Note: the PDK is modified. The flow below ran on IHP SG13G2 with a modified .lib file, in which the cells' delays, pin capacitances and power were randomly rescaled. The results are therefore not those of the original IHP SG13G2. The other PDK files (.lef, .gds, wire RC) are unchanged.

[config.mk]
export PLATFORM = ihp-sg13g2
export DESIGN_NAME = axi_llc_data_way_arb
export DESIGN_NICKNAME = d
export VERILOG_FILES = /design/src/rtl/axi_llc_pkg.sv /design/src/rtl/axi_llc_rr_lock_arb.sv /design/src/rtl/axi_llc_data_way_arb.sv
export SDC_FILE = /design/constraint.sdc
export NUM_CORES = 1
export LEC_CHECK = 0
export ABC_AREA = 1
export BUFFER_PORTS_ARGS = -buffer_cell sg13g2_buf_2
export CORE_ASPECT_RATIO = 1.2
export CORE_MARGIN = 22
export CORE_UTILIZATION = 43
export DETAILED_ROUTE_END_ITERATION = 16
export GPL_TIMING_DRIVEN = 0
export LIB_FILES = /design/modified/sg13g2_stdcell_typ_1p20V_25C.lib
export PLACE_DENSITY = 0.95
export SYNTH_ARGS = -nofsm -noshare
export SYNTH_HDL_FRONTEND = slang
export SYNTH_HIERARCHICAL = 1
export SYNTH_SLANG_ARGS = --single-unit
[constraint.sdc]
create_clock -name clk_i -period 5.3 [get_ports clk_i]
set_input_delay 0.53 -clock clk_i [delete_from_list [all_inputs] [get_ports clk_i]]
set_output_delay 0.53 -clock clk_i [all_outputs]
set_load 0.05 [all_outputs]
[src/rtl/axi_llc_pkg.sv]
// axi_llc_pkg: shared LLC types for the data way and its request arbiter.
package axi_llc_pkg;
  localparam int unsigned DataWayMaxBurst = 16;
  typedef enum logic [2:0] {
    EvictUnit  = 3'd0,
    RefillUnit = 3'd1,
    ReadUnit   = 3'd2,
    WriteUnit  = 3'd3
  } cache_unit_e;
  typedef struct packed {
    cache_unit_e cache_unit;
    logic [1:0]  way_ind;
    logic [7:0]  line_addr;
    logic [1:0]  blk_offset;
    logic        we;
    logic [31:0] data;
    logic [3:0]  strb;
  } way_inp_t;
  typedef struct packed {
    cache_unit_e cache_unit;
    logic [31:0] data;
  } way_oup_t;
endpackage

[src/rtl/axi_llc_rr_lock_arb.sv]
// axi_llc_rr_lock_arb: round-robin grant that locks onto a burst owner until last
// or until MaxBurst beats have passed (MaxBurst = 0 never forces release).
module axi_llc_rr_lock_arb #(
  parameter int unsigned NumReq   = 4,
  parameter int unsigned MaxBurst = 16,
  localparam int unsigned IdxW    = $clog2(NumReq),
  localparam int unsigned CntW    = (MaxBurst > 0) ? $clog2(MaxBurst + 1) : 1
) (
  input  logic              clk_i,
  input  logic              rst_ni,
  input  logic [NumReq-1:0] valid_i,
  input  logic [NumReq-1:0] last_i,
  input  logic              ready_i,
  output logic [IdxW-1:0]   gnt_idx_o,
  output logic              gnt_valid_o
);
  logic            lock_q, lock_d, hs, rel, cap;
  logic [IdxW-1:0] owner_q, owner_d, rr_ptr_q, rr_ptr_d, rr_idx, nxt_ptr;
  logic [CntW-1:0] beat_cnt_q, beat_cnt_d;
  logic [IdxW:0]   cand;
  // Scan from farthest to nearest offset so the first valid at/after rr_ptr_q wins.
  always_comb begin
    rr_idx = rr_ptr_q;
    cand   = '0;
    for (int k = NumReq - 1; k >= 0; k--) begin
      cand   = {1'b0, rr_ptr_q} + (IdxW + 1)'(k);
      cand   = (cand >= (IdxW + 1)'(NumReq)) ? cand - (IdxW + 1)'(NumReq) : cand;
      rr_idx = valid_i[cand[IdxW-1:0]] ? cand[IdxW-1:0] : rr_idx;
    end
  end
  assign gnt_idx_o   = lock_q ? owner_q : rr_idx;
  assign gnt_valid_o = lock_q ? valid_i[owner_q] : |valid_i;
  assign hs          = gnt_valid_o & ready_i;
  assign cap         = (MaxBurst != 0) && (({1'b0, beat_cnt_q} + (CntW + 1)'(1)) == (CntW + 1)'(MaxBurst));
  assign rel         = last_i[gnt_idx_o] | cap;
  assign nxt_ptr     = (gnt_idx_o == IdxW'(NumReq - 1)) ? '0 : gnt_idx_o + IdxW'(1);
  always_comb begin
    lock_d     = hs ? !rel : lock_q;
    owner_d    = (hs && !rel) ? gnt_idx_o : owner_q;
    rr_ptr_d   = (hs && rel) ? nxt_ptr : rr_ptr_q;
    beat_cnt_d = !hs ? beat_cnt_q : rel ? '0 : (&beat_cnt_q ? beat_cnt_q : beat_cnt_q + CntW'(1));
  end
  always_ff @(posedge clk_i or negedge rst_ni) begin
    if (!rst_ni) begin
      lock_q     <= 1'b0;
      owner_q    <= '0;
      rr_ptr_q   <= '0;
      beat_cnt_q <= '0;
    end else begin
      lock_q     <= lock_d;
      owner_q    <= owner_d;
      rr_ptr_q   <= rr_ptr_d;
      beat_cnt_q <= beat_cnt_d;
    end
  end
endmodule

[src/rtl/axi_llc_data_way_arb.sv]
// axi_llc_data_way_arb: shares one data way among the LLC units with burst-locked
// round-robin on requests and cache_unit-steered demux on read responses.
module axi_llc_data_way_arb
  import axi_llc_pkg::*;
#(
  parameter int unsigned NumReq   = 4,
  parameter int unsigned MaxBurst = DataWayMaxBurst,
  parameter type way_inp_t        = axi_llc_pkg::way_inp_t,
  parameter type way_oup_t        = axi_llc_pkg::way_oup_t
) (
  input  logic                    clk_i,
  input  logic                    rst_ni,
  input  way_inp_t [NumReq-1:0]   req_i,
  input  logic [NumReq-1:0]       req_valid_i,
  input  logic [NumReq-1:0]       req_last_i,
  output logic [NumReq-1:0]       req_ready_o,
  output way_inp_t                way_o,
  output logic                    way_valid_o,
  input  logic                    way_ready_i,
  input  way_oup_t                way_rsp_i,
  input  logic                    way_rsp_valid_i,
  output logic                    way_rsp_ready_o,
  output way_oup_t                rsp_o,
  output logic [NumReq-1:0]       rsp_valid_o,
  input  logic [NumReq-1:0]       rsp_ready_i
);
  localparam int unsigned IdxW = $clog2(NumReq);
  localparam int unsigned CuW  = $bits(cache_unit_e);
  logic [IdxW-1:0] gnt_idx;
  logic [CuW-1:0]  cu;
  logic            cu_err;
  axi_llc_rr_lock_arb #(
    .NumReq   (NumReq),
    .MaxBurst (MaxBurst)
  ) i_arb (
    .clk_i       (clk_i),
    .rst_ni      (rst_ni),
    .valid_i     (req_valid_i),
    .last_i      (req_last_i),
    .ready_i     (way_ready_i),
    .gnt_idx_o   (gnt_idx),
    .gnt_valid_o (way_valid_o)
  );
  always_comb begin
    way_o            = req_i[gnt_idx];
    way_o.cache_unit = cache_unit_e'(CuW'(gnt_idx));
  end
  assign req_ready_o = NumReq'(way_ready_i) << gnt_idx;
  // Responses for a non-existent unit are swallowed so the data way never stalls on them.
  assign cu              = way_rsp_i.cache_unit;
  assign cu_err          = 32'(cu) >= NumReq;
  assign rsp_o           = way_rsp_i;
  assign rsp_valid_o     = cu_err ? '0 : (NumReq'(way_rsp_valid_i) << cu);
  assign way_rsp_ready_o = cu_err | rsp_ready_i[cu[IdxW-1:0]];
  for (genvar i = 0; i < NumReq; i++) begin : g_req_stable
    assert property (@(posedge clk_i) disable iff (!rst_ni)
      req_valid_i[i] && !req_ready_o[i] |=> req_valid_i[i] && $stable(req_i[i]));
  end
  assert property (@(posedge clk_i) disable iff (!rst_ni) way_rsp_valid_i |-> !cu_err);
endmodule

[ihp-sg13g2_excerpts/config.mk]
# Excerpt of ihp-sg13g2/config.mk
# A value set with ?= is a default, which the design's own settings replace.
export DONT_USE_CELLS += \
sg13g2_lgcp_1 \
sg13g2_sighold \
sg13g2_slgcp_1 \
sg13g2_dfrbp_2
export CORE_MARGIN ?= 17.5
export PLACE_DENSITY ?= 0.65
export MIN_ROUTING_LAYER    ?= Metal2
export MAX_ROUTING_LAYER    ?= Metal5
[ihp-sg13g2_excerpts/tech.lef]
# Excerpt of ihp-sg13g2/lef/sg13g2_tech.lef
LAYER Metal1
  TYPE ROUTING ;
  DIRECTION HORIZONTAL ;
  PITCH 0.42 ;
  WIDTH 0.16 ;
END Metal1
LAYER Metal2
  TYPE ROUTING ;
  DIRECTION VERTICAL ;
  PITCH 0.48 ;
  WIDTH 0.20 ;
END Metal2
LAYER Metal3
  TYPE ROUTING ;
  DIRECTION HORIZONTAL ;
  PITCH 0.42 ;
  WIDTH 0.20 ;
END Metal3
LAYER Metal4
  TYPE ROUTING ;
  DIRECTION VERTICAL ;
  PITCH 0.48 ;
  WIDTH 0.20 ;
END Metal4
LAYER Metal5
  TYPE ROUTING ;
  DIRECTION HORIZONTAL ;
  PITCH 0.42 ;
  WIDTH 0.20 ;
END Metal5
# Excerpt of ihp-sg13g2/lef/sg13g2_stdcell.lef
SITE CoreSite
  CLASS CORE ;
  SIZE 0.48 BY 3.78 ;
END CoreSite
[ihp-sg13g2_excerpts/setRC.tcl]
# Excerpt of ihp-sg13g2/setRC.tcl
# Resistance in kohm and capacitance in pF, per um of wire. Final timing uses extracted values instead.
set_layer_rc -layer Metal2 -resistance 2.53519E-03 -capacitance 1.69121E-04
set_layer_rc -layer Metal3 -resistance 1.54329E-03 -capacitance 1.82832E-04
set_layer_rc -layer Metal4 -resistance 6.31424E-04 -capacitance 1.66454E-04
set_layer_rc -layer Metal5 -resistance 6.84051E-04 -capacitance 8.57431E-05
set_wire_rc -signal -resistance 2.07259E-03 -capacitance 1.73072E-04
set_wire_rc -clock -resistance 2.48603E-03 -capacitance 1.44812E-04
[ihp-sg13g2_excerpts/modified/cells.lib]
/* modified .lib: these are not the original PDK's values */
/* Excerpt of the modified library that the flow read. Cells: for some kinds of gate, the type with
   the most instances after synthesis. It also covers part of the worst setup path after layout.
   Delay tables are given for some arcs of that path, cut to the rows and columns near its slews and
   loads. Of an arc's conditions, only those that set its delay on the path are kept. Further tables
   are examples, with their first few index points only. Other cells, attributes and tables are
   omitted. */
/* /design/modified/sg13g2_stdcell_typ_1p20V_25C.lib (modified) */
library (sg13g2_stdcell_typ_1p20V_25C) {
  delay_model : table_lookup;
  capacitive_load_unit (1,pf);
  leakage_power_unit : "1pW";
  time_unit : "1ns";
  voltage_unit : "1V";
  nom_voltage : 1.2;
  power_lut_template (POWER_7x7ds1) {
    variable_1 : input_transition_time;
    variable_2 : total_output_net_capacitance;
  }
  lu_table_template (TIMING_DELAY_7x7ds1) {
    variable_1 : input_net_transition;
    variable_2 : total_output_net_capacitance;
  }
  power_lut_template (passive_POWER_7x1ds1) {
    variable_1 : input_transition_time;
  }
  cell (sg13g2_a21oi_1) {
    area : 9.072;
    cell_leakage_power : 139.662;
    pin (Y) {
      direction : "output";
      function : "!((A1*A2)+B1)";
      timing () {
        related_pin : "A1";
        timing_sense : negative_unate;
        timing_type : combinational;
        cell_rise (TIMING_DELAY_7x7ds1) {
          index_1 ("0.0186, 0.0966");
          index_2 ("0.001, 0.0234");
          values ( \
            "0.0891294, 0.339536", \
            "0.138031, 0.401208" \
          );
        }
      }
    }
    pin (A1) {
      direction : "input";
      capacitance : 0.002381;
      rise_capacitance : 0.00235888;
      fall_capacitance : 0.00240312;
    }
    pin (A2) {
      direction : "input";
      capacitance : 0.0024091;
      rise_capacitance : 0.0024457;
      fall_capacitance : 0.0023725;
    }
    pin (B1) {
      direction : "input";
      capacitance : 0.00227385;
      rise_capacitance : 0.00232955;
      fall_capacitance : 0.00221815;
    }
  }
  cell (sg13g2_and2_1) {
    area : 9.072;
    cell_leakage_power : 110.088;
    pin (X) {
      direction : "output";
      function : "(A*B)";
      timing () {
        related_pin : "A";
        timing_sense : positive_unate;
        timing_type : combinational;
        cell_rise (TIMING_DELAY_7x7ds1) {
          index_1 ("0.0186, 0.0966, 0.174");
          index_2 ("0.001, 0.0234, 0.039");
          values ( \
            "0.120661, 0.245849, 0.325389", \
            "0.179247, 0.306206, 0.385607", \
            "0.217692, 0.346155, 0.425967" \
          );
        }
      }
    }
    pin (A) {
      direction : "input";
      capacitance : 0.00193235;
      rise_capacitance : 0.00193372;
      fall_capacitance : 0.00193096;
    }
    pin (B) {
      direction : "input";
      capacitance : 0.00192745;
      rise_capacitance : 0.00196802;
      fall_capacitance : 0.00188688;
    }
  }
  cell (sg13g2_buf_1) {
    area : 7.2576;
    cell_leakage_power : 82.7377;
    pin (X) {
      direction : "output";
      function : "A";
      timing () {
        related_pin : "A";
        timing_sense : positive_unate;
        timing_type : combinational;
        cell_rise (TIMING_DELAY_7x7ds1) {
          index_1 ("0.0186, 0.0966");
          index_2 ("0.001, 0.0234, 0.039, 0.0648, 0.108");
          values ( \
            "0.0800184, 0.185657, 0.255815, 0.371619, 0.56506", \
            "0.133589, 0.240257, 0.310529, 0.426151, 0.619889" \
          );
        }
      }
    }
    pin (A) {
      direction : "input";
      capacitance : 0.00199178;
      rise_capacitance : 0.0020176;
      fall_capacitance : 0.00196596;
    }
  }
  cell (sg13g2_buf_2) {
    area : 9.072;
    pin (X) {
      direction : "output";
      function : "A";
      timing () {
        related_pin : "A";
        timing_sense : positive_unate;
        timing_type : combinational;
        cell_fall (TIMING_DELAY_7x7ds1) {
          index_1 ("0.0186, 0.0966, 0.174");
          index_2 ("0.0468, 0.078");
          values ( \
            "0.197334, 0.253907", \
            "0.25784, 0.314549", \
            "0.29931, 0.356266" \
          );
        }
      }
    }
    pin (A) {
      direction : "input";
      capacitance : 0.00230495;
      rise_capacitance : 0.00234344;
      fall_capacitance : 0.00226646;
    }
  }
  cell (sg13g2_dfrbpq_1) {
    area : 48.9888;
    cell_leakage_power : 326.73;
    pin (Q) {
      direction : "output";
      function : "IQ";
      timing () {
        related_pin : "CLK";
        timing_sense : non_unate;
        timing_type : rising_edge;
        cell_rise (TIMING_DELAY_7x7ds1) {
          index_1 ("0.0186, 0.0966");
          index_2 ("0.001, 0.0234");
          values ( \
            "0.229779, 0.325687", \
            "0.285008, 0.381762" \
          );
        }
      }
    }
    pin (CLK) {
      direction : "input";
      capacitance : 0.00213265;
      rise_capacitance : 0.0022864;
      fall_capacitance : 0.00195328;
      internal_power () {
        rise_power (passive_POWER_7x1ds1) {
          index_1 ("0.0186, 0.0966");
          values ( \
            "0.00938978, 0.00906142" \
          );
        }
      }
    }
    pin (D) {
      direction : "input";
      capacitance : 0.00109311;
      rise_capacitance : 0.00108534;
      fall_capacitance : 0.00110088;
    }
    pin (RESET_B) {
      direction : "input";
      capacitance : 0.00391673;
      rise_capacitance : 0.00392437;
      fall_capacitance : 0.00391035;
    }
    ff (IQ,IQN) {
      clear : "RESET_B'";
      clocked_on : "CLK";
      next_state : "D";
    }
  }
  cell (sg13g2_inv_1) {
    area : 5.4432;
    cell_leakage_power : 58.593;
    pin (Y) {
      direction : "output";
      function : "!(A)";
    }
    pin (A) {
      direction : "input";
      capacitance : 0.00237998;
      rise_capacitance : 0.00242294;
      fall_capacitance : 0.00233704;
    }
  }
  cell (sg13g2_inv_2) {
    area : 7.2576;
    pin (Y) {
      direction : "output";
      function : "!(A)";
      timing () {
        related_pin : "A";
        timing_sense : negative_unate;
        timing_type : combinational;
        cell_fall (TIMING_DELAY_7x7ds1) {
          index_1 ("0.0186, 0.0966, 0.174");
          index_2 ("0.001, 0.0468");
          values ( \
            "0.0212824, 0.0881503", \
            "0.0420883, 0.144216", \
            "0.0528435, 0.185964" \
          );
        }
      }
    }
    pin (A) {
      direction : "input";
      capacitance : 0.00471015;
      rise_capacitance : 0.00479441;
      fall_capacitance : 0.00462588;
    }
  }
  cell (sg13g2_nand3b_1) {
    area : 12.7008;
    cell_leakage_power : 130.488;
    pin (Y) {
      direction : "output";
      function : "!(!A_N*B*C)";
      timing () {
        related_pin : "A_N";
        timing_sense : positive_unate;
        timing_type : combinational;
        cell_rise (TIMING_DELAY_7x7ds1) {
          index_1 ("0.0186, 0.0966");
          index_2 ("0.001, 0.0234");
          values ( \
            "0.100481, 0.218685", \
            "0.161675, 0.281037" \
          );
        }
      }
    }
    pin (A_N) {
      direction : "input";
      capacitance : 0.00217811;
      rise_capacitance : 0.00220747;
      fall_capacitance : 0.00214874;
    }
    pin (B) {
      direction : "input";
      capacitance : 0.00291363;
      rise_capacitance : 0.00301721;
      fall_capacitance : 0.00281003;
    }
    pin (C) {
      direction : "input";
      capacitance : 0.00293004;
      rise_capacitance : 0.00304893;
      fall_capacitance : 0.00281116;
    }
  }
  cell (sg13g2_nor2_1) {
    area : 7.2576;
    pin (Y) {
      direction : "output";
      function : "!(A+B)";
      timing () {
        related_pin : "A";
        timing_sense : negative_unate;
        timing_type : combinational;
        cell_fall (TIMING_DELAY_7x7ds1) {
          index_1 ("0.0966, 0.174, 0.3294, 0.6408");
          index_2 ("0.001, 0.0234");
          values ( \
            "0.0514367, 0.123247", \
            "0.0665129, 0.158645", \
            "0.0866908, 0.21205", \
            "0.113926, 0.290583" \
          );
        }
      }
      timing () {
        related_pin : "B";
        timing_sense : negative_unate;
        timing_type : combinational;
        cell_fall (TIMING_DELAY_7x7ds1) {
          index_1 ("0.0186, 0.0966, 0.174");
          index_2 ("0.001, 0.0234, 0.039");
          values ( \
            "0.0219387, 0.0737406, 0.108211", \
            "0.0431965, 0.119781, 0.157191", \
            "0.0545436, 0.154157, 0.198188" \
          );
        }
      }
    }
    pin (A) {
      direction : "input";
      capacitance : 0.00228051;
      rise_capacitance : 0.00225914;
      fall_capacitance : 0.00230189;
    }
    pin (B) {
      direction : "input";
      capacitance : 0.00218929;
      rise_capacitance : 0.00224458;
      fall_capacitance : 0.00213401;
    }
  }
  cell (sg13g2_nor2b_1) {
    area : 9.072;
    cell_leakage_power : 96.3909;
    pin (Y) {
      direction : "output";
      function : "!(A+!B_N)";
      internal_power () {
        related_pin : "B_N";
        rise_power (POWER_7x7ds1) {
          index_1 ("0.0186, 0.0966");
          index_2 ("0.001, 0.0234");
          values ( \
            "0.00615583, 0.00639181", \
            "0.00601527, 0.00631732" \
          );
        }
      }
    }
    pin (A) {
      direction : "input";
      capacitance : 0.00219261;
      rise_capacitance : 0.00224803;
      fall_capacitance : 0.00213718;
    }
    pin (B_N) {
      direction : "input";
      capacitance : 0.00169945;
      rise_capacitance : 0.0017221;
      fall_capacitance : 0.0016768;
    }
  }
  cell (sg13g2_o21ai_1) {
    area : 9.072;
    cell_leakage_power : 86.1152;
    pin (Y) {
      direction : "output";
      function : "!((A1+A2)*B1)";
      timing () {
        related_pin : "B1";
        timing_sense : negative_unate;
        timing_type : combinational;
        when : "(!A1 * A2)";
        cell_fall (TIMING_DELAY_7x7ds1) {
          index_1 ("0.0966, 0.174");
          index_2 ("0.001, 0.0234, 0.039");
          values ( \
            "0.0518319, 0.166554, 0.232437", \
            "0.0629801, 0.200645, 0.270997" \
          );
        }
      }
      internal_power () {
        related_pin : "B1";
        rise_power (POWER_7x7ds1) {
          index_1 ("0.0186, 0.0966, 0.174");
          index_2 ("0.001, 0.0234");
          values ( \
            "0.00157079, 0.00204713", \
            "0.00142854, 0.00182821", \
            "0.00156606, 0.00169404" \
          );
        }
      }
    }
    pin (A1) {
      direction : "input";
      capacitance : 0.00252866;
      rise_capacitance : 0.00259813;
      fall_capacitance : 0.00245919;
    }
    pin (A2) {
      direction : "input";
      capacitance : 0.00250545;
      rise_capacitance : 0.00264566;
      fall_capacitance : 0.00236525;
    }
    pin (B1) {
      direction : "input";
      capacitance : 0.00240722;
      rise_capacitance : 0.00247472;
      fall_capacitance : 0.00233973;
    }
  }
  cell (sg13g2_tielo) {
    area : 7.2576;
    cell_leakage_power : 68.8391;
    pin (L_LO) {
      direction : "output";
      function : "0";
    }
  }
  cell (sg13g2_xnor2_1) {
    area : 14.5152;
    cell_leakage_power : 124.651;
    pin (Y) {
      direction : "output";
      function : "!(A^B)";
      timing () {
        related_pin : "A";
        timing_sense : non_unate;
        timing_type : combinational;
        cell_rise (TIMING_DELAY_7x7ds1) {
          index_1 ("0.0186, 0.0966, 0.174");
          index_2 ("0.001, 0.0234, 0.039");
          values ( \
            "0.0756106, 0.259117, 0.384122", \
            "0.113894, 0.30383, 0.429342", \
            "0.137676, 0.34245, 0.469046" \
          );
        }
      }
    }
    pin (A) {
      direction : "input";
      capacitance : 0.00567801;
      rise_capacitance : 0.00571153;
      fall_capacitance : 0.00564449;
    }
    pin (B) {
      direction : "input";
      capacitance : 0.00513919;
      rise_capacitance : 0.00516071;
      fall_capacitance : 0.00511768;
    }
  }
}
(results with the modified .lib)
# Cells and area after synthesis, for the excerpt's cell types
[synth_cells_by_type]
columns = ["cell_type", "count", "total_area_um2"]
rows = [
  ["o21ai_1", 155, 1406.2],
  ["nor2b_1", 109, 988.8],
  ["nor2_1", 89, 645.9],
  ["buf_1", 36, 261.3],
  ["inv_1", 23, 125.2],
  ["dfrbpq_1", 10, 489.9],
  ["buf_2", 5, 45.4],
  ["xnor2_1", 3, 43.5],
  ["a21oi_1", 2, 18.1],
  ["inv_2", 2, 14.5],
  ["nand3b_1", 1, 12.7],
  ["and2_1", 1, 9.1],
  ["tielo", 1, 7.3],
  ["other types (13)", 86, 1446.0],
  ["total", 523, 5513.9],
]

# Cell delays on the worst setup path of the routed design
# Extracted parasitics: loads include the wires, and delays are computed at the effective capacitance, not at the whole load.
[layout_path_start]
kind = "register to output"
launch_clock_arrival_ns = 0.2708
[layout_path_arcs]
columns = ["cell_type", "arc", "edges", "input_wire_delay_ns", "input_transition_ns", "fanout", "load_cap_pF", "cell_delay_ns"]
rows = [
  ["dfrbpq_1", "CLK->Q", "rise->rise", 0.0000, 0.0545, 1, 0.0163, 0.3207],
  ["buf_16", "A->X", "rise->rise", 0.0002, 0.1089, 2, 0.0115, 0.1604],
  ["buf_1", "A->X", "rise->rise", 0.0001, 0.0344, 8, 0.0514, 0.3215],
  ["nor2_1", "A->Y", "rise->fall", 0.0007, 0.3438, 2, 0.0061, 0.1171],
  ["nor3_1", "B->Y", "fall->rise", 0.0000, 0.0818, 2, 0.0068, 0.1437],
  ["nor2_1", "A->Y", "rise->fall", 0.0000, 0.1241, 1, 0.0030, 0.0640],
  ["nor2_1", "A->Y", "fall->rise", 0.0000, 0.0400, 2, 0.0068, 0.0828],
  ["nor2_1", "B->Y", "rise->fall", 0.0001, 0.0730, 1, 0.0027, 0.0421],
  ["nor2_1", "B->Y", "fall->rise", 0.0000, 0.0342, 1, 0.0053, 0.0658],
  ["nor3_2", "C->Y", "rise->fall", 0.0000, 0.0866, 4, 0.0184, 0.0689],
  ["nor2_2", "B->Y", "fall->rise", 0.0004, 0.0581, 7, 0.0268, 0.1264],
  ["inv_2", "A->Y", "rise->fall", 0.0002, 0.1265, 5, 0.0385, 0.1390],
  ["inv_4", "A->Y", "fall->rise", 0.0008, 0.1130, 1, 0.0157, 0.0598],
  ["buf_16", "A->X", "rise->rise", 0.0001, 0.0471, 3, 0.0291, 0.1212],
  ["buf_1", "A->X", "rise->rise", 0.0000, 0.0360, 8, 0.1061, 0.5681],
  ["buf_16", "A->X", "rise->rise", 0.0008, 0.6969, 3, 0.0135, 0.3403],
  ["buf_1", "A->X", "rise->rise", 0.0001, 0.0751, 8, 0.0329, 0.2678],
  ["nor2b_1", "A->Y", "rise->fall", 0.0002, 0.2250, 1, 0.0028, 0.0680],
  ["o21ai_1", "A2->Y", "fall->rise", 0.0000, 0.0498, 1, 0.0140, 0.1646],
  ["o21ai_1", "B1->Y", "rise->fall", 0.0003, 0.1700, 1, 0.0033, 0.0764],
  ["buf_2", "A->X", "fall->fall", 0.0000, 0.0574, 1, 0.0605, 0.2510],
]
[layout_capture]
arrival_time_ns = 3.8465
required_ns = 4.7700
path_slack_ns = 0.9235

(results with the modified .lib)
==> impl_summary.log <==
INFO  metric final.setup.tns = 0 ns
INFO  metric finish.net_count = 1132
INFO  metric clock.fmax = 228 MHz
INFO  metric worst_ep_arrival_time = 3.85 ns
INFO  metric syn_to_final_growth = 56.4%
INFO  metric number_of_antenna_violations_at_the_first_check_in_global_routing = 0
INFO  metric synthXorXnorAreaFrac = 0.790%
INFO  metric yosysWarnings = 4
INFO  metric min_path_type = reg2reg
INFO  metric grt_setup_unrepaired = false
INFO  metric io_buffers = 310
INFO  metric track_usage = 12.3%
INFO  metric synth-simple-area-share = 40.2%
INFO  metric numCtsBuffers = 3
INFO  metric number_of_nets_with_antenna_violations_after_routing = 0
INFO  metric global_route.overflow_total = 0
INFO  metric detail_route.iter0.violations = 259
INFO  metric grt_pass1_vias = 4457
INFO  metric period_needed = 4.38 ns
INFO  metric row_count = 32
INFO  metric setup_viol = 0
INFO  metric routed_via_density = 5.32
INFO  metric postSynthNetCount = 782
INFO  metric postRouteWirelength = 23.5 mm
INFO  metric timing.clock.skew = 0.00483 ns
INFO  metric postCtsSetupRepairBufs = 0
INFO  metric holdBufCountCts = 0
INFO  metric number_of_clock_sinks_seen_by_cts = 10
INFO  metric synth_top_cell_by_area = sg13g2_o21ai_1
INFO  metric firstDrtPassIters = 5
INFO  metric floorplan.initialDensity = 44.2%
INFO  metric n_fill_cell = 719
INFO  metric post_synthesis_cell_area = 5510 um2
INFO  metric fp.dieW = 147 um
INFO  metric clk_transition_reported_paths = 0.06 ns
INFO  metric largest_net_degree_at_the_start_of_global_routing = 9
INFO  metric synth_area_per_cell = 10.5 um2
INFO  metric cap_viol_max_count = 0
INFO  metric r2r_cells = 18
INFO  metric ys_seq_area_share = 8.88%
INFO  metric finalCritPeriodShare = 82.6%
INFO  metric slew_at_the_pin_closest_to_its_max_slew_limit = 0.697 ns
INFO  metric layout.cells.most_common = sg13g2_buf_2
INFO  metric antenna_cells_inserted = 0
INFO  metric syn_inst = 523
INFO  metric io_pins = 356
INFO  metric clk-insertion-delay-late = 0.28 ns
INFO  metric startpoint_type = flop
INFO  metric yosys.cell_types.count = 26
INFO  metric core_area = 12500 um2
INFO  metric synth.area.top_cells = sg13g2_o21ai_1 26%, sg13g2_nor2b_1 18%, sg13g2_nor2_1 12%
INFO  metric hold_path_depth = 2
INFO  metric pins_over_their_fanout_limit = 0
INFO  metric synthMuxAreaShare = 0%
INFO  metric via_count = 4638
INFO  metric crit_path_max_fanout = 8
INFO  metric layout.cells.most_common_list = 315 x sg13g2_buf_2, 155 x sg13g2_o21ai_1, 109 x sg13g2_nor2b_1
INFO  metric ys_ff_latch = 10
INFO  metric setup.worst_path.class = reg2out
INFO  metric synth_comb_area_leader = simple AND/OR/NAND/NOR gates
INFO  metric timing.critical_path.required = 4.77 ns
INFO  metric gp_routability_congestion = 0.658
INFO  metric detailed_place_hpwl = 21.1 mm
INFO  metric n_tap_cell = 0
INFO  metric yosys.area.top_type_share = 25.5%
INFO  metric synth_compound_area_share = 26.0%
INFO  metric worst_slew_margin_rel = 72.2%
INFO  metric cts.path.max_buffers = 2
INFO  metric run_status = finished clean
INFO  metric wire_length_of_the_first_global_routing_pass = 33.4 mm
INFO  metric drive_gt1_share = 43.1%
INFO  metric clock_tree.htree_level_count = 1
INFO  metric cts.root.buffer_cell = sg13g2_buf_4
INFO  metric drc = 0
INFO  metric wl_per_cell = 26.9 um
INFO  metric slew_violations = 0
INFO  metric cts_tree = built
INFO  metric cts-resized-gates = 0
INFO  metric end_kind = output port
INFO  metric dieArea = 24800 um2
INFO  metric hold_viol = 0
INFO  metric die_y = 168 um
[layout make-up]
| class | count | area (um2) | area share [%] |
|---|---|---|---|
| multi-input combinational | 412 | 3700 | 42.9 |
| buffer | 70 | 1120 | 13.0 |
| tie | 1 | 7.26 | 0.0842 |
| clock buffer | 3 | 43.5 | 0.505 |
| inverter | 30 | 201 | 2.34 |
| timing repair buffer | 345 | 3070 | 35.6 |
| sequential | 10 | 490 | 5.68 |
[flip-flops by register name, indices dropped and copies added, names as in the netlist]
name              count
i_arb/owner_q         2
i_arb/lock_q          1
i_arb/rr_ptr_q        2
i_arb/beat_cnt_q      5
[layer usage]
metal   vias up  track usage [%]  wire length (um)
Metal1     2389                -                 -
Metal3      208             17.9              9570
Metal4        8            0.223              1170
Metal5        -                0               129
Metal2     2033             32.9             12600
[worst max-delay path: stages (launching register included)]
cell and delay (ns):
sg13g2_dfrbpq_1 0.32, sg13g2_buf_16 0.16, sg13g2_buf_1 0.32, sg13g2_nor2_1 0.12, sg13g2_nor3_1 0.14, sg13g2_nor2_1 0.06, sg13g2_nor2_1 0.08, sg13g2_nor2_1 0.04
sg13g2_nor2_1 0.07, sg13g2_nor3_2 0.07, sg13g2_nor2_2 0.13, sg13g2_inv_2 0.14, sg13g2_inv_4 0.06, sg13g2_buf_16 0.12, sg13g2_buf_1 0.57, sg13g2_buf_16 0.34
sg13g2_buf_1 0.27, sg13g2_nor2b_1 0.07, sg13g2_o21ai_1 0.16, sg13g2_o21ai_1 0.08, sg13g2_buf_2 0.25
[worst paths after layout]
kind	from	endpoint	slack, ns
max	i_arb/rr_ptr_q[0]	way_o[0]	0.92
min	i_arb/beat_cnt_q[4]	i_arb/beat_cnt_q[4]	0.40
max reg2reg	i_arb/rr_ptr_q[0]	i_arb/lock_q	2.98
min reg2reg	i_arb/beat_cnt_q[4]	i_arb/beat_cnt_q[4]	0.40
max in group asynchronous	rst_ni	i_arb/owner_q[1]	4.31
min in group asynchronous	rst_ni	i_arb/rr_ptr_q[1]	0.56
[metrics by stage]
step	worst slack (ns)	hold WS [ns]	cell area, um2	instances	util [%]
final	0.924	0.400	8620	871	69.1
after global routing	0.628	0.434	8620	871	69.1
after CTS	0.877	0.405	8620	871	69.1
after detailed placement	1.22	0.383	8580	868	68.7
after global placement	2.47	0.374	8330	833	66.7
after floorplan	2.60	0.361	5510	523	-
[cells by family (layout without fill, tap and decap cells)]
group / Yosys count / after routing
AND/OR/NAND/NOR: 251 / 251
AO/OA/AOI/OAI: 158 / 158
buffers and inverters: 100 / 448
flip-flops: 10 / 10
XOR/XNOR: 3 / 3
other: 1 / 1
[synth_stat cells]
master	count
sg13g2_inv_1	23
sg13g2_buf_4	5
sg13g2_tielo	1
sg13g2_buf_2	5
sg13g2_nand3b_1	1
sg13g2_dfrbpq_1	10
sg13g2_and2_1	1
sg13g2_o21ai_1	155
sg13g2_nor2_2	11
sg13g2_nor2b_2	1
sg13g2_nor2_1	89
sg13g2_buf_1	36
sg13g2_nor3_2	9
sg13g2_buf_16	8
sg13g2_nor2b_1	109
sg13g2_inv_8	1
sg13g2_a21oi_1	2
sg13g2_a22oi_1	1
sg13g2_nand2_1	1
sg13g2_inv_4	4
sg13g2_nor3_1	22
sg13g2_nand3_1	1
sg13g2_nor4_1	6
sg13g2_buf_8	16
sg13g2_inv_2	2
sg13g2_xnor2_1	3
Power is left out: the tool's default activity adds up to more than one toggle a clock period on the data nets, which glitch-free logic cannot reach.
